## src/rtl/req_frame_responder.sv

```systemverilog
// req_frame_responder: remote-side handler for the 2-byte room/sensor request
// frame. It collects the frame from the UART receiver and validates it. When
// needed it fetches a reading over a req/ack handshake with the acquisition
// block. It then answers with a 2-byte response frame through the UART
// transmitter.
// Optional feature macro: RESP_STATUS_QUERY_EN. When it is defined, sensor code
// 11 becomes a status query that returns drop_cnt and clears it once the
// response has gone out.
module req_frame_responder #(
  parameter int CLK_FREQ         = 25_000_000,
  parameter int BYTE_TIMEOUT_CYC = 250_000,
  parameter int SENS_TIMEOUT_CYC = 25_000
) (
  input  logic       clk,
  input  logic       rst,
  input  logic       rx_valid,
  input  logic [7:0] rx_byte,
  input  logic       tx_busy,
  input  logic       tx_done,
  output logic       tx_start,
  output logic [7:0] tx_data,
  output logic       sens_req,
  output logic [1:0] sens_sala,
  output logic [1:0] sens_sensor,
  input  logic       sens_ack,
  input  logic [7:0] sens_data,
  output logic       resp_done,
  output logic [7:0] drop_cnt,
  output logic       busy
);

  // The timeouts are in cycles; CLK_FREQ is only sanity-checked.
  if (CLK_FREQ <= 0 || BYTE_TIMEOUT_CYC < 2 || SENS_TIMEOUT_CYC < 2) begin : g_param_check
    $error("req_frame_responder: invalid timing parameters");
  end

  localparam logic [31:0] BYTE_TMO_LAST = 32'(BYTE_TIMEOUT_CYC - 1);
  localparam logic [31:0] SENS_TMO_LAST = 32'(SENS_TIMEOUT_CYC - 1);
  localparam logic [3:0]  STAT_OK       = 4'hA;
  localparam logic [3:0]  STAT_ERR      = 4'hE;

  typedef enum logic [2:0] {
    ST_IDLE       = 3'd0,
    ST_WAIT_B2    = 3'd1,
    ST_CHECK      = 3'd2,
    ST_REQ_SENSOR = 3'd3,
    ST_SEND_B1    = 3'd4,
    ST_WAIT_TX1   = 3'd5,
    ST_SEND_B2    = 3'd6,
    ST_WAIT_TX2   = 3'd7
  } state_e;

  state_e      state_q, state_d;
  logic [31:0] tmr_q, tmr_d;
  logic [7:0]  hdr_q, hdr_d;
  logic [7:0]  pay_q, pay_d;
  logic [7:0]  data_q, data_d;
  logic [7:0]  tx_data_q, tx_data_d;
  logic [7:0]  drop_cnt_q, drop_cnt_d;
  logic        resp_done_q, resp_done_d;
`ifdef RESP_STATUS_QUERY_EN
  logic        query_q, query_d;
`endif

  logic [3:0]  status_s;
  logic [7:0]  err_s;
  logic        sala_ok_s;
  logic        sensor_bad_s;
  logic        drop_inc_s;
  logic        clear_s;

  // Next-state, frame validation, response byte staging and drop accounting.
  always_comb begin
    state_d      = state_q;
    hdr_d        = hdr_q;
    pay_d        = pay_q;
    data_d       = data_q;
    resp_done_d  = 1'b0;
    status_s     = STAT_OK;
    drop_inc_s   = 1'b0;
`ifdef RESP_STATUS_QUERY_EN
    query_d      = query_q;
    sensor_bad_s = 1'b0;
`else
    sensor_bad_s = (hdr_q[3:2] == 2'b11);
`endif

    // Error code precedence: header nibble, sala, sensor, payload.
    sala_ok_s = (hdr_q[1:0] == 2'b01) || (hdr_q[1:0] == 2'b10);
    if (hdr_q[7:4] != 4'h0) begin
      err_s = 8'h01;
    end else if (!sala_ok_s) begin
      err_s = 8'h02;
    end else if (sensor_bad_s) begin
      err_s = 8'h03;
    end else if (pay_q != 8'h00) begin
      err_s = 8'h04;
    end else begin
      err_s = 8'h00;
    end

    case (state_q)
      ST_IDLE: begin
        if (rx_valid) begin
          hdr_d   = rx_byte;
          state_d = ST_WAIT_B2;
        end else begin
          state_d = ST_IDLE;
        end
      end
      ST_WAIT_B2: begin
        // A byte arriving on the expiry cycle still completes the frame.
        if (rx_valid) begin
          pay_d   = rx_byte;
          state_d = ST_CHECK;
        end else if (tmr_q == BYTE_TMO_LAST) begin
          drop_inc_s = 1'b1;
          state_d    = ST_IDLE;
        end else begin
          state_d = ST_WAIT_B2;
        end
      end
      ST_CHECK: begin
`ifdef RESP_STATUS_QUERY_EN
        query_d = 1'b0;
`endif
        if (err_s != 8'h00) begin
          status_s = STAT_ERR;
          data_d   = err_s;
          state_d  = ST_SEND_B1;
        end else if (hdr_q[3:2] == 2'b00) begin
          data_d  = 8'h00;
          state_d = ST_SEND_B1;
`ifdef RESP_STATUS_QUERY_EN
        end else if (hdr_q[3:2] == 2'b11) begin
          data_d  = drop_cnt_q;
          query_d = 1'b1;
          state_d = ST_SEND_B1;
`endif
        end else begin
          state_d = ST_REQ_SENSOR;
        end
      end
      ST_REQ_SENSOR: begin
        if (sens_ack) begin
          data_d  = sens_data;
          state_d = ST_SEND_B1;
        end else if (tmr_q == SENS_TMO_LAST) begin
          status_s = STAT_ERR;
          data_d   = 8'h05;
          state_d  = ST_SEND_B1;
        end else begin
          state_d = ST_REQ_SENSOR;
        end
      end
      ST_SEND_B1: begin
        if (!tx_busy) begin
          state_d = ST_WAIT_TX1;
        end else begin
          state_d = ST_SEND_B1;
        end
      end
      ST_WAIT_TX1: begin
        if (tx_done) begin
          state_d = ST_SEND_B2;
        end else begin
          state_d = ST_WAIT_TX1;
        end
      end
      ST_SEND_B2: begin
        if (!tx_busy) begin
          state_d = ST_WAIT_TX2;
        end else begin
          state_d = ST_SEND_B2;
        end
      end
      ST_WAIT_TX2: begin
        if (tx_done) begin
          resp_done_d = 1'b1;
          state_d     = ST_IDLE;
        end else begin
          state_d = ST_WAIT_TX2;
        end
      end
      default: begin
        state_d = ST_IDLE;
      end
    endcase

    // Shared timer restarts on every state entry; it only runs where a timeout applies.
    if (state_d != state_q) begin
      tmr_d = 32'd0;
    end else if (state_q == ST_WAIT_B2 || state_q == ST_REQ_SENSOR) begin
      tmr_d = tmr_q + 32'd1;
    end else begin
      tmr_d = tmr_q;
    end

    // Stage each response byte on entry to its send state and hold it through the shift-out.
    if (state_d == ST_SEND_B1 && state_q != ST_SEND_B1) begin
      tx_data_d = {status_s, hdr_q[3:0]};
    end else if (state_d == ST_SEND_B2 && state_q != ST_SEND_B2) begin
      tx_data_d = data_q;
    end else begin
      tx_data_d = tx_data_q;
    end

    // Bytes received while a response is in progress are discarded and counted.
    if (rx_valid && state_q != ST_IDLE && state_q != ST_WAIT_B2) begin
      drop_inc_s = 1'b1;
    end else begin
      drop_inc_s = drop_inc_s;
    end

`ifdef RESP_STATUS_QUERY_EN
    clear_s = query_q && resp_done_d;
`else
    clear_s = 1'b0;
`endif

    if (clear_s) begin
      drop_cnt_d = 8'h00;
    end else if (drop_inc_s && drop_cnt_q != 8'hFF) begin
      drop_cnt_d = drop_cnt_q + 8'h01;
    end else begin
      drop_cnt_d = drop_cnt_q;
    end
  end

  // State and datapath registers with synchronous reset.
  always_ff @(posedge clk) begin
    if (rst) begin
      state_q     <= ST_IDLE;
      tmr_q       <= 32'd0;
      hdr_q       <= 8'h00;
      pay_q       <= 8'h00;
      data_q      <= 8'h00;
      tx_data_q   <= 8'h00;
      drop_cnt_q  <= 8'h00;
      resp_done_q <= 1'b0;
`ifdef RESP_STATUS_QUERY_EN
      query_q     <= 1'b0;
`endif
    end else begin
      state_q     <= state_d;
      tmr_q       <= tmr_d;
      hdr_q       <= hdr_d;
      pay_q       <= pay_d;
      data_q      <= data_d;
      tx_data_q   <= tx_data_d;
      drop_cnt_q  <= drop_cnt_d;
      resp_done_q <= resp_done_d;
`ifdef RESP_STATUS_QUERY_EN
      query_q     <= query_d;
`endif
    end
  end

  assign tx_start    = (state_q == ST_SEND_B1 || state_q == ST_SEND_B2) && !tx_busy;
  assign tx_data     = tx_data_q;
  assign sens_req    = (state_q == ST_REQ_SENSOR);
  assign sens_sala   = sens_req ? hdr_q[1:0] : 2'b00;
  assign sens_sensor = sens_req ? hdr_q[3:2] : 2'b00;
  assign resp_done   = resp_done_q;
  assign drop_cnt    = drop_cnt_q;
  assign busy        = (state_q != ST_IDLE);

endmodule

```

## config.mk

```make
export PLATFORM = asap7
export DESIGN_NAME = req_frame_responder
export DESIGN_NICKNAME = d
export VERILOG_FILES = /design/src/rtl/req_frame_responder.sv
export SDC_FILE = /design/constraint.sdc
export NUM_CORES = 1
export LEC_CHECK = 0
export ABC_AREA = 1
export BUFFER_PORTS_ARGS = -buffer_cell BUFx2_ASAP7_75t_R
export CAP_MARGIN = 20
export CORE_MARGIN = 1.2
export CORE_UTILIZATION = 60
export CORNER = TC
export CTS_CLUSTER_SIZE = 10
export DETAILED_ROUTE_END_ITERATION = 8
export GPL_ROUTABILITY_DRIVEN = 0
export PLACE_DENSITY = 0.79
export SLEW_MARGIN = 20
export SYNTH_ARGS = -nofsm -noshare
export SYNTH_HDL_FRONTEND = slang
export SYNTH_SLANG_ARGS = --single-unit
```

## constraint.sdc

```tcl
# times in ps, capacitances in fF
create_clock -name clk -period 360 [get_ports clk]
set_input_delay 108 -clock clk [delete_from_list [all_inputs] [get_ports clk]]
set_output_delay 108 -clock clk [all_outputs]
set_load 2 [all_outputs]
```

==> summary.txt, run 1 <==
Min path
  • Worst min path class: register to register
  • Min-delay src: drop_cnt[7]$_SDFFE_PP0P_
  • Hold path endpoint: drop_cnt[7]$_SDFFE_PP0P_
  • Cell depth of the worst hold path: 1

Setup path
  • Critical setup path kind: register to output pin
  • CP max stage delay: 61 ps
  • Reg2reg setup slack: 24 ps
  • R2R depth: 11
  • Critical Path Fanout Max: 6
  • Worst reg2reg path startpoint: tmr_q[2]$_SDFFE_PP0P_
  • CP startpoint kind: register
  • Critical path buffers and inverters: 3
  • Cell chain of the critical path: INVx2 -> AND3x2 -> INVx3 -> NOR2x1 -> BUFx2
  • CP top delay family: buffers and inverters
  • Slowest stage cell, crit path: DFFHQNx1
  • R2r endpoint: tmr_q[26]$_SDFFE_PP0P_
  • Required time of the worst setup path: 252 ps
  • Endpoint type of the worst setup path: output pin
  • Crit path DAT: 240 ps

Route
  • Number of iterations in the first detailed-routing pass: 2
  • DR WL/cell: 1.63 um
  • Via count: around 4,600
  • Drt drc: 0
  • Vias per std cell: 6.39
  • Routed length on M2: about 470 um
  • M4 WL: 70 um
  • Iteration-0 DRC Markers: 29
  • Post-Route WL: ~1.2 mm
  • Final ANT Viol Nets: 0
  • Max layer used: M5
  • M3 WL: 582 um

Clock network
  • H-Tree Depth: 3
  • Clock Tree Root: BUFx4
  • Max Buffers Root-to-Sink: 2
  • Clock Latency Late Sink: 64 ps
  • Hold_buf cts: 0
  • CTS sink cnt: 76
  • Number of CTS-inserted buffers: 9
  • CTS tree: done
  • CTS clk-pin slew, worst paths: about 24 ps

Yosys
  • Syn Inst Count: 568
  • Synth Register Bits: 76
  • Netlist cell types: 33
  • Most used DFF post-synth: DFFHQNx1
  • Avg Cell Area, Syn: 0.122 um2
  • Post-Syn Area: 69.4 um2
  • Post-synthesis net count: 590
  • Asr flop ratio synth: 0
  • Sequential fraction of the synthesis area: 0.319
  • Ys Warns: 1

Place
  • Input/output buffers: 45
  • Hpwl dp: 915 um
  • Placed Area: 74.9 um2

STA
  • Sum Neg Setup Slack: 0 ps
  • Final setup viols: 0
  • Worst slew margin: 0.574
  • FMAX: ~2.9 GHz
  • Final hold vios: 0
  • Worst Tran Pin Value: 136 ps
  • Fin crit period: 348 ps
  • Final slew viol count: 0
  • Tcrit/Tclk final: 0.968
  • Clk_skew: 4.52 ps
  • RSZ-0062 raised after global routing: no

Die
  • Initial core utilization: 0.617
  • Height of the die: 13.2 um
  • Row cnt: 39
  • Core Area: 113 um2
  • Die width: 13.2 um
  • Number of top-level pins: 46
  • Full die area: 173 um2

Global route
  • First-pass GRT wire length: ~2 mm
  • Largest net degree at the start of global routing: 26
  • GRT Util Overall: 0.0850
  • Aggregate global routing overflow: 0
  • Vias in the first global route: 4,411

Final layout
  • Post-Layout Inst Area: approximately 77 um2
  • Layout overhead on the synthesized area: 11.4%
  • Share of layout cells above drive strength 1: 0.306
  • Ant. Diodes: 0
  • Fillers: between 600 and 700
  • Nets: 651

Power
  • LEAKAGE: 71.2 nW
  • IR Drop Worst-Case VDD: 3.77 mV
  • Pwr/cell area: 7210 nW/um2

Job
  • Max Cap Viol: 0

Status
  • Outcome: finished, final reports clean
metrics by stage:
stage / utilization / power (W) / hold slack, ps / std cells / worst slack, ps
2_1_floorplan: - / 0.000364 / 52.0 / 568 / 22.4
3_3_place_gp: 0.665 / 0.000380 / 53.3 / 691 / 19.0
3_5_place_dp: 0.665 / 0.000381 / 54.8 / 691 / 15.2
4_1_cts: 0.686 / 0.000558 / 54.8 / 711 / 2.99
5_1_grt: 0.687 / 0.000573 / 56.9 / 712 / 2.83
6_report: 0.687 / 0.000557 / 54.1 / 712 / 11.6
report_power, final:
group / leakage (nW) / switching, W / internal, W / total [W]
logic: 52.0 / 0.0000637 / 0.0000411 / 0.000105
registers: 16.7 / 0.00000630 / 0.000262 / 0.000268
clock network: 2.52 / 0.0000877 / 0.0000967 / 0.000184
per-layer routing:
metal,vias up,GRT usage
M5,0,0.0278
M2,2435,0.194
M7,-,0
M1,1904,-
M4,36,0.0167
M3,177,0.173
M6,0,0
final cells by class:
| class | count | area, um2 | share of cell area |
|---|---|---|---|
| well taps | 78 | 2.27 | 0.0294 |
| multi-input cells | 396 | 41.8 | 0.540 |
| clock buffers | 14 | 1.82 | 0.0236 |
| flip-flops and latches | 76 | 22.2 | 0.287 |
| repair buffers | 71 | 5.67 | 0.0734 |
| clock inverters | 2 | 0.146 | 0.00189 |
| inverters | 75 | 3.46 | 0.0447 |
worst max path at each step:
stage | from | end | slack (ps) | depth (start not counted)
floorplan | sens_ack | tmr_q[0]$_SDFFE_PP0P_ | 22 | 10
global placement | sens_ack | tmr_q[11]$_SDFFE_PP0P_ | 19 | 10
detailed placement | sens_ack | tmr_q[26]$_SDFFE_PP0P_ | 15 | 10
CTS | state_q[0]$_SDFF_PP0_ | sens_sala[0] | 3 | 5
global route | state_q[0]$_SDFF_PP0_ | sens_sensor[0] | 3 | 5
finish | state_q[0]$_SDFF_PP0_ | sens_sala[0] | 12 | 5
registers in the layout, indices dropped and copies added (netlist names):
name / flops
state_q: 3
drop_cnt: 8
tmr_q: 32
hdr_q: 8
pay_q: 8
tx_data: 8
resp_done: 1
data_q: 8
synthesized netlist by cell type, types with 2 or more instances:
cell type / number / area (um2)
AND2x2: 19 / 1.66
AND3x1: 28 / 2.45
AND4x1: 7 / 0.714
AO21x1: 6 / 0.525
AOI211x1: 2 / 0.350
AOI21x1: 30 / 3.50
AOI22x1: 2 / 0.292
BUFx2: 8 / 0.583
BUFx3: 9 / 0.787
BUFx6f: 3 / 0.437
DFFHQNx1: 76 / 22.2
INVx1: 67 / 2.93
INVx2: 6 / 0.350
INVx3: 2 / 0.146
NAND2x1: 87 / 7.61
NAND3x1: 8 / 1.28
NOR2x1: 97 / 8.49
NOR2x2: 12 / 1.75
NOR3x1: 9 / 1.44
OA211x2: 9 / 1.05
OA21x2: 18 / 1.84
OAI21x1: 15 / 1.75
OR2x2: 3 / 0.262
OR3x1: 3 / 0.262
OR4x1: 2 / 0.204
XNOR2x2: 5 / 0.802
XOR2x2: 29 / 4.65
what timing repair did:
item	in CTS	in global routing
setup buffers	4	1
gates resized for setup	1	2
endpoints found under the setup margin	4	4
pin swaps	0	0
placed cells by master (no fill, tap or decap), drive strengths merged:
cell type	count
OA211	9
AO21	6
NAND3	9
AND2	19
OAI21	15
NOR3	9
AOI211	2
OA21	18
AO32	1
AOI22	2
XNOR2	5
AND3	28
DFFHQN	76
OR4	2
NAND2	87
NOR2	109
XOR2	29
OR2	3
INV	77
AOI221	1
OA22	1
OR3	3
BUF	85
AO22	1
AOI21	30
AND4	7
kinds of logic after synthesis:
kind of cell / after synthesis / synth area share
AOI/OAI and AO/OA: 86 / 0.143
xor gates and xnor gates: 34 / 0.0785
buffers and inverters: 96 / 0.0792
DFF: 76 / 0.319
and+or+nand+nor: 276 / 0.381
Power figures use the tool's default switching activity.
==> run 2, diff against run 1 <==
Settings changed: CORE_UTILIZATION 60 to 35, PLACE_DENSITY 0.79 to 0.52.
Clock period 360 ps to 300 ps, I/O delays scaled along.
==> run 2 against run 1 <==
Net effect:
- the run now ends with setup timing unresolved
- sequential power rose by 20%
- global-route usage shrank 2.0 points
- combinational power up 67%
- cell count rose by 20%
- largest power group unchanged
==> summary.txt, run 2 (synthesis results as in run 1) <==
Status
  • Outcome: finished, violations left
  • Failing checks: setup timing

Final layout
  • Nets: 772
  • Fillers: 1,009
  • Commonest non-fill, non-tap cells in the layout: BUFx3 (130), NAND2x1 (76), DFFHQNx1 (75)
  • Ant. Diodes: 0
  • Layout overhead on the synthesized area: 34.2%
  • Post-Route Utilization: 0.482
  • Share of layout cells above drive strength 1: 0.477
  • Largest register FFs: 32
  • Post-Layout Inst Area: 93.2 um2
  • Top reg by flops: tmr_q
  • Commonest non-fill, non-tap cell in the layout: BUFx3

Min path
  • Min-delay src: rx_byte[2]
  • Worst min path class: primary input to register

STA
  • FMAX: approximately 3 GHz
  • Final setup viols: 49
  • Worst hold slack: 43.5 ps
  • Final slew viol count: 0
  • Final worst slack: -28.6 ps
  • Worst Tran Pin Value: 141 ps
  • Clk_skew: between 5 and 6 ps
  • Worst slew margin: 0.560
  • Tcrit/Tclk final: 1.10
  • Final hold vios: 0
  • Fin crit period: 329 ps
  • RSZ-0062 raised after global routing: yes

Clock network
  • Number of CTS-inserted buffers: 9
  • CTS tree: done
  • Clock Latency Late Sink: 67 ps
  • H-Tree Depth: 3
  • Hold_buf cts: 0
  • Max Buffers Root-to-Sink: 2
  • CTS sink cnt: 76
  • CTS clk-pin slew, worst paths: approximately 30 ps
  • Clock Tree Root: BUFx4

Place
  • Placed Area: 83.7 um2
  • Input/output buffers: 45
  • Hpwl dp: 1.07 mm
  • Worst setup slack after placement: -23.4 ps

Setup path
  • Critical setup path kind: register to output pin
  • Critical Path Start: state_q[2]$_SDFF_PP0_
  • Required time of the worst setup path: 210 ps
  • R2R depth: 13
  • Crit path DAT: 239 ps
  • CP endpoint: sens_sensor[1]
  • Reg2reg setup slack: -25 ps
  • Endpoint type of the worst setup path: output pin
  • CP startpoint kind: register
  • R2r endpoint: tmr_q[3]$_SDFFE_PP0P_
  • Critical Path Fanout Max: 5
  • Worst reg2reg path startpoint: state_q[2]$_SDFF_PP0_

Power
  • IR Drop Worst-Case VDD: 2.81 mV
  • Pwr/cell area: between 8000 and 9000 nW/um2
  • Overall power: 0.000756 W
  • LEAKAGE: 102 nW

Global route
  • Grt M2 use: 0.141
  • Largest net degree at the start of global routing: 26
  • Aggregate global routing overflow: 0
  • GRT M3 Usage: 0.137
  • First-pass GRT wire length: around 2.3 mm
  • Vias in the first global route: 5,038
  • GR Layer Usage M4: 0.0138
  • GRT Max-Usage Layer: M2
  • GRT Util Overall: 0.0653

Die
  • Die width: approximately 16 um
  • Initial core utilization: 0.359
  • Row cnt: 51
  • Number of top-level pins: 46
  • Height of the die: 16.5 um
  • Full die area: 272 um2
  • Core Area: 193 um2

Route
  • M3 WL: 704 um
  • Drt drc: 0
  • Post-Route WL: 1.39 mm
  • DR WL/cell: 1.62 um
  • Via count: between 4,000 and 5,000
  • Final ANT Viol Nets: 0
  • M4 WL: roughly 63 um
  • Iteration-0 DRC Markers: 57
  • Routed length on M2: 574 um
  • Number of iterations in the first detailed-routing pass: 4
  • Vias per std cell: around 5.8

Job
  • Max Cap Viol: 0
==> run 2: changes by cell type in the layout (fill, tap and decap cells not counted), sizes merged <==
cell,delta
INV,+2
BUF,+119
==> run 2: how the worst min path moves through the flow <==
stage | end | slack (ps) | cells after the start
6_report | pay_q[2]$_SDFFE_PP0P_ | 44 | 2
5_1_grt | pay_q[3]$_SDFFE_PP0P_ | 38 | 2
4_1_cts | pay_q[2]$_SDFFE_PP0P_ | 42 | 2
3_5_place_dp | drop_cnt[7]$_SDFFE_PP0P_ | 54 | 1
3_3_place_gp | drop_cnt[7]$_SDFFE_PP0P_ | 53 | 1
2_1_floorplan | drop_cnt[7]$_SDFFE_PP0P_ | 52 | 1
==> run 2: layout make-up <==
cell class,count,area [um2],share of cell area
Clock buffer,12,1.91,0.0205
Multi-Input combinational cell,396,44.6,0.479
Timing Repair Buffer,192,17.5,0.188
Sequential cell,76,22.2,0.238
Inverter,75,3.56,0.0382
Clock inverter,4,0.408,0.00438
Tap cell,102,2.97,0.0319
==> run 2: power breakdown <==
part	leakage [nW]	internal (W)	switching, W
Sequential	16.8	0.000314	0.00000678
Clock	3.15	0.000134	0.000125
Combinational	81.9	0.0000810	0.0000942
==> run 2: routing by layer <==
| layer | vias up | share of wire |
|---|---|---|
| M3 | 135 | 0.51 |
| M4 | 36 | 0.045 |
| M5 | 0 | 0.032 |
| M6 | 0 | 0 |
| M2 | 2626 | 0.41 |
| M1 | 2146 | - |
| M7 | - | 0 |
==> run 2: critical path, cell delays in order, from the launching register on <==
cell and delay, ps:
DFFHQNx2 70, BUFx6f 24, AND3x4 31, INVx5 12, NOR2x1 12, BUFx3 21
==> run 2: what timing repair did <==
item,4_1_cts,5_1_grt
gates resized for setup,56,37
endpoints found under the hold margin,0,0
gates cloned,2,1
endpoints found under the setup margin,51,61
setup buffers,20,17
pin swaps,23,38
==> run 2: through the flow <==
step,cells,TNS [ps]
2_1_floorplan,568,-1106
3_3_place_gp,806,-610
3_5_place_dp,806,-724
4_1_cts,842,-1056
5_1_grt,857,-1437
6_report,857,-909
==> run 3, diff against run 2 <==
Settings changed: PLACE_DENSITY 0.52 to 0.51, SETUP_SLACK_MARGIN set to 30.0.
Clock period 300 ps to 360 ps, I/O delays scaled along.
==> run 3 against run 2 <==
Net effect:
- the run now ends clean
- power shrank 25%
- die area unchanged
- design area shrank 11%
- flip-flop and latch count unchanged
- sequential power is 17% lower
- critical path type unchanged
- clock skew decreased by 0.32 ps
- critical path depth is 1 lower
- sequential share of layout area increased by 3.1 points
- worst hold slack better by 10 ps
- largest cell class unchanged
- highest routed layer unchanged
==> summary.txt, run 3 (synthesis results as in run 1) <==
Route
  • Via count: approximately 4,600
  • Final ANT Viol Nets: 0
  • DR WL/cell: 1.69 um
  • Iteration-0 DRC Markers: 70
  • Drt drc: 0
  • Post-Route WL: 1.30 mm
  • Vias per std cell: 5.94
  • Number of iterations in the first detailed-routing pass: 4

Status
  • Outcome: finished, final reports clean

Clock network
  • CTS tree: done
  • Number of CTS-inserted buffers: 9
  • Clock Tree Root: BUFx4
  • CTS clk-pin slew, worst paths: 24 ps
  • Clock Latency Late Sink: between 60 and 70 ps
  • Hold_buf cts: 0
  • Max Buffers Root-to-Sink: 2
  • CTS sink cnt: 76
  • H-Tree Depth: 3

Setup path
  • Critical Path Fanout Max: 5
  • Slowest stage cell, crit path: DFFHQNx2
  • R2r endpoint: tmr_q[31]$_SDFFE_PP0P_
  • CP top delay family: buffers and inverters
  • Reg2reg setup slack: 23 ps
  • Critical setup path kind: register to output pin
  • CP max stage delay: about 66 ps
  • R2R depth: 11
  • Endpoint type of the worst setup path: output pin
  • Worst reg2reg path startpoint: state_q[0]$_SDFF_PP0_
  • Critical path buffers and inverters: 3
  • Cell chain of the critical path: BUFx6f -> AND3x4 -> BUFx3 -> BUFx2
  • Critical Path Start: state_q[2]$_SDFF_PP0_
  • Required time of the worst setup path: 252 ps
  • CP startpoint kind: register
  • Crit path DAT: ~230 ps

Power
  • LEAKAGE: 81.2 nW
  • Overall power: 0.000564 W
  • IR Drop Worst-Case VDD: between 2 and 2.5 mV
  • Pwr/cell area: 6830 nW/um2

STA
  • FMAX: ~3.0 GHz
  • Worst slew margin: 0.572
  • Final setup viols: 0
  • Worst hold slack: 53.8 ps
  • RSZ-0062 raised after global routing: yes
  • Sum Neg Setup Slack: 0 ps
  • Final slew viol count: 0
  • Fin crit period: 338 ps
  • Tcrit/Tclk final: 0.939
  • Clk_skew: 5.22 ps
  • Final hold vios: 0
  • Worst Tran Pin Value: 137 ps

Die
  • Full die area: 272 um2
  • Core Area: 193 um2
  • Height of the die: 16.5 um
  • Die width: between 15 and 20 um
  • Initial core utilization: 0.359
  • Row cnt: 51
  • Number of top-level pins: 46

Global route
  • GRT Util Overall: 0.0603
  • GRT Max-Usage Layer: M2
  • First-pass GRT wire length: 2.09 mm
  • GRT M3 Usage: 0.122
  • Largest net degree at the start of global routing: 26
  • Aggregate global routing overflow: 0
  • Grt M2 use: 0.133
  • Vias in the first global route: 4,422
  • GR Layer Usage M4: 0.0154

Final layout
  • Ant. Diodes: 0
  • Storage cell area: around 22 um2
  • Nets: 687
  • Largest register FFs: 32
  • Layout overhead on the synthesized area: 19.1%
  • Final non-filler cell total: 772
  • Commonest non-fill, non-tap cells in the layout: NOR2x1 (95), NAND2x1 (86), DFFHQNx1 (71)
  • Area occupied by multi-input gates: 42.4 um2
  • Fillers: roughly 1,000
  • Share of layout cells above drive strength 1: 0.367
  • Post-Route Utilization: 0.428
  • Commonest non-fill, non-tap cell in the layout: NOR2x1
  • Top reg by flops: tmr_q

Min path
  • Min-delay src: drop_cnt[7]$_SDFFE_PP0P_
  • Worst min path class: register to register
  • Cell depth of the worst hold path: 1
  • Hold path endpoint: drop_cnt[7]$_SDFFE_PP0P_

Place
  • Input/output buffers: 45
  • Placed insts: 725
  • Hpwl dp: 1000 um

Job
  • Max Cap Viol: 0
==> run 3: changes by cell type in the layout (fill, tap and decap cells not counted), moves of 3 or more <==
cell / previous run / this run
BUFx3: 130 / 53
NOR2x1: 72 / 95
NOR2x2: 37 / 14
NAND2x1: 76 / 86
NAND2x2: 11 / 1
BUFx6f: 21 / 14
DFFHQNx1: 75 / 71
DFFHQNx2: 1 / 5
AND3x4: 6 / 3
==> run 3: power by group <==
group	leakage, nW	total (W)	internal, W	switching [W]
clock network	2.17	0.000173	0.0000814	0.0000914
registers	17.0	0.000268	0.000262	0.00000633
logic	62.1	0.000123	0.0000546	0.0000688
==> run 3: area by class of cell <==
cell class | instances | share of cell area
clock inverter | 2 | 0.00212
clock buffer | 14 | 0.0192
timing repair buffer | 107 | 0.117
inverter | 75 | 0.0439
multi-input combinational | 396 | 0.513
tap | 102 | 0.0360
sequential | 76 | 0.269
==> run 3: metrics by stage <==
step | area (um2) | worst slack, ps
2_1_floorplan | 69.5 | 24.0
3_3_place_gp | 76.5 | 17.8
3_5_place_dp | 76.5 | 15.7
4_1_cts | 79.6 | 17.7
5_1_grt | 82.7 | 11.0
6_report | 82.7 | 21.8
==> run 3: per-layer routing <==
| layer | share of wire | vias to the layer above | wire (um) |
|---|---|---|---|
| M5 | 0.031 | 0 | 41 |
| M2 | 0.43 | 2451 | 564 |
| M7 | 0 | - | 0 |
| M1 | - | 1976 | - |
| M6 | 0 | 0 | 0 |
| M3 | 0.49 | 125 | 642 |
| M4 | 0.043 | 34 | 56 |
==> run 3: worst max-delay path by stage <==
stage | to | slack [ps] | cells past startpoint
2_1_floorplan | tmr_q[0]$_SDFFE_PP0P_ | 24 | 11
3_3_place_gp | tmr_q[31]$_SDFFE_PP0P_ | 18 | 12
3_5_place_dp | tmr_q[31]$_SDFFE_PP0P_ | 16 | 12
4_1_cts | sens_req | 18 | 4
5_1_grt | tmr_q[31]$_SDFFE_PP0P_ | 11 | 13
6_report | sens_req | 22 | 4
==> run 3: timing repair <==
action                     CTS  global route
setup buffers                8            20
gates resized for setup     24            28
pin swaps                    0             7
setup endpoints to repair   33            48
gates cloned                 0             3
==> run 3: worst reg2reg max path, delay by kind of cell (launching register included) <==
kind / cells / stage delay, ps
simple gates: 4 / 82
flops: 1 / 64
buf+inv: 5 / 118
compound gates: 2 / 63
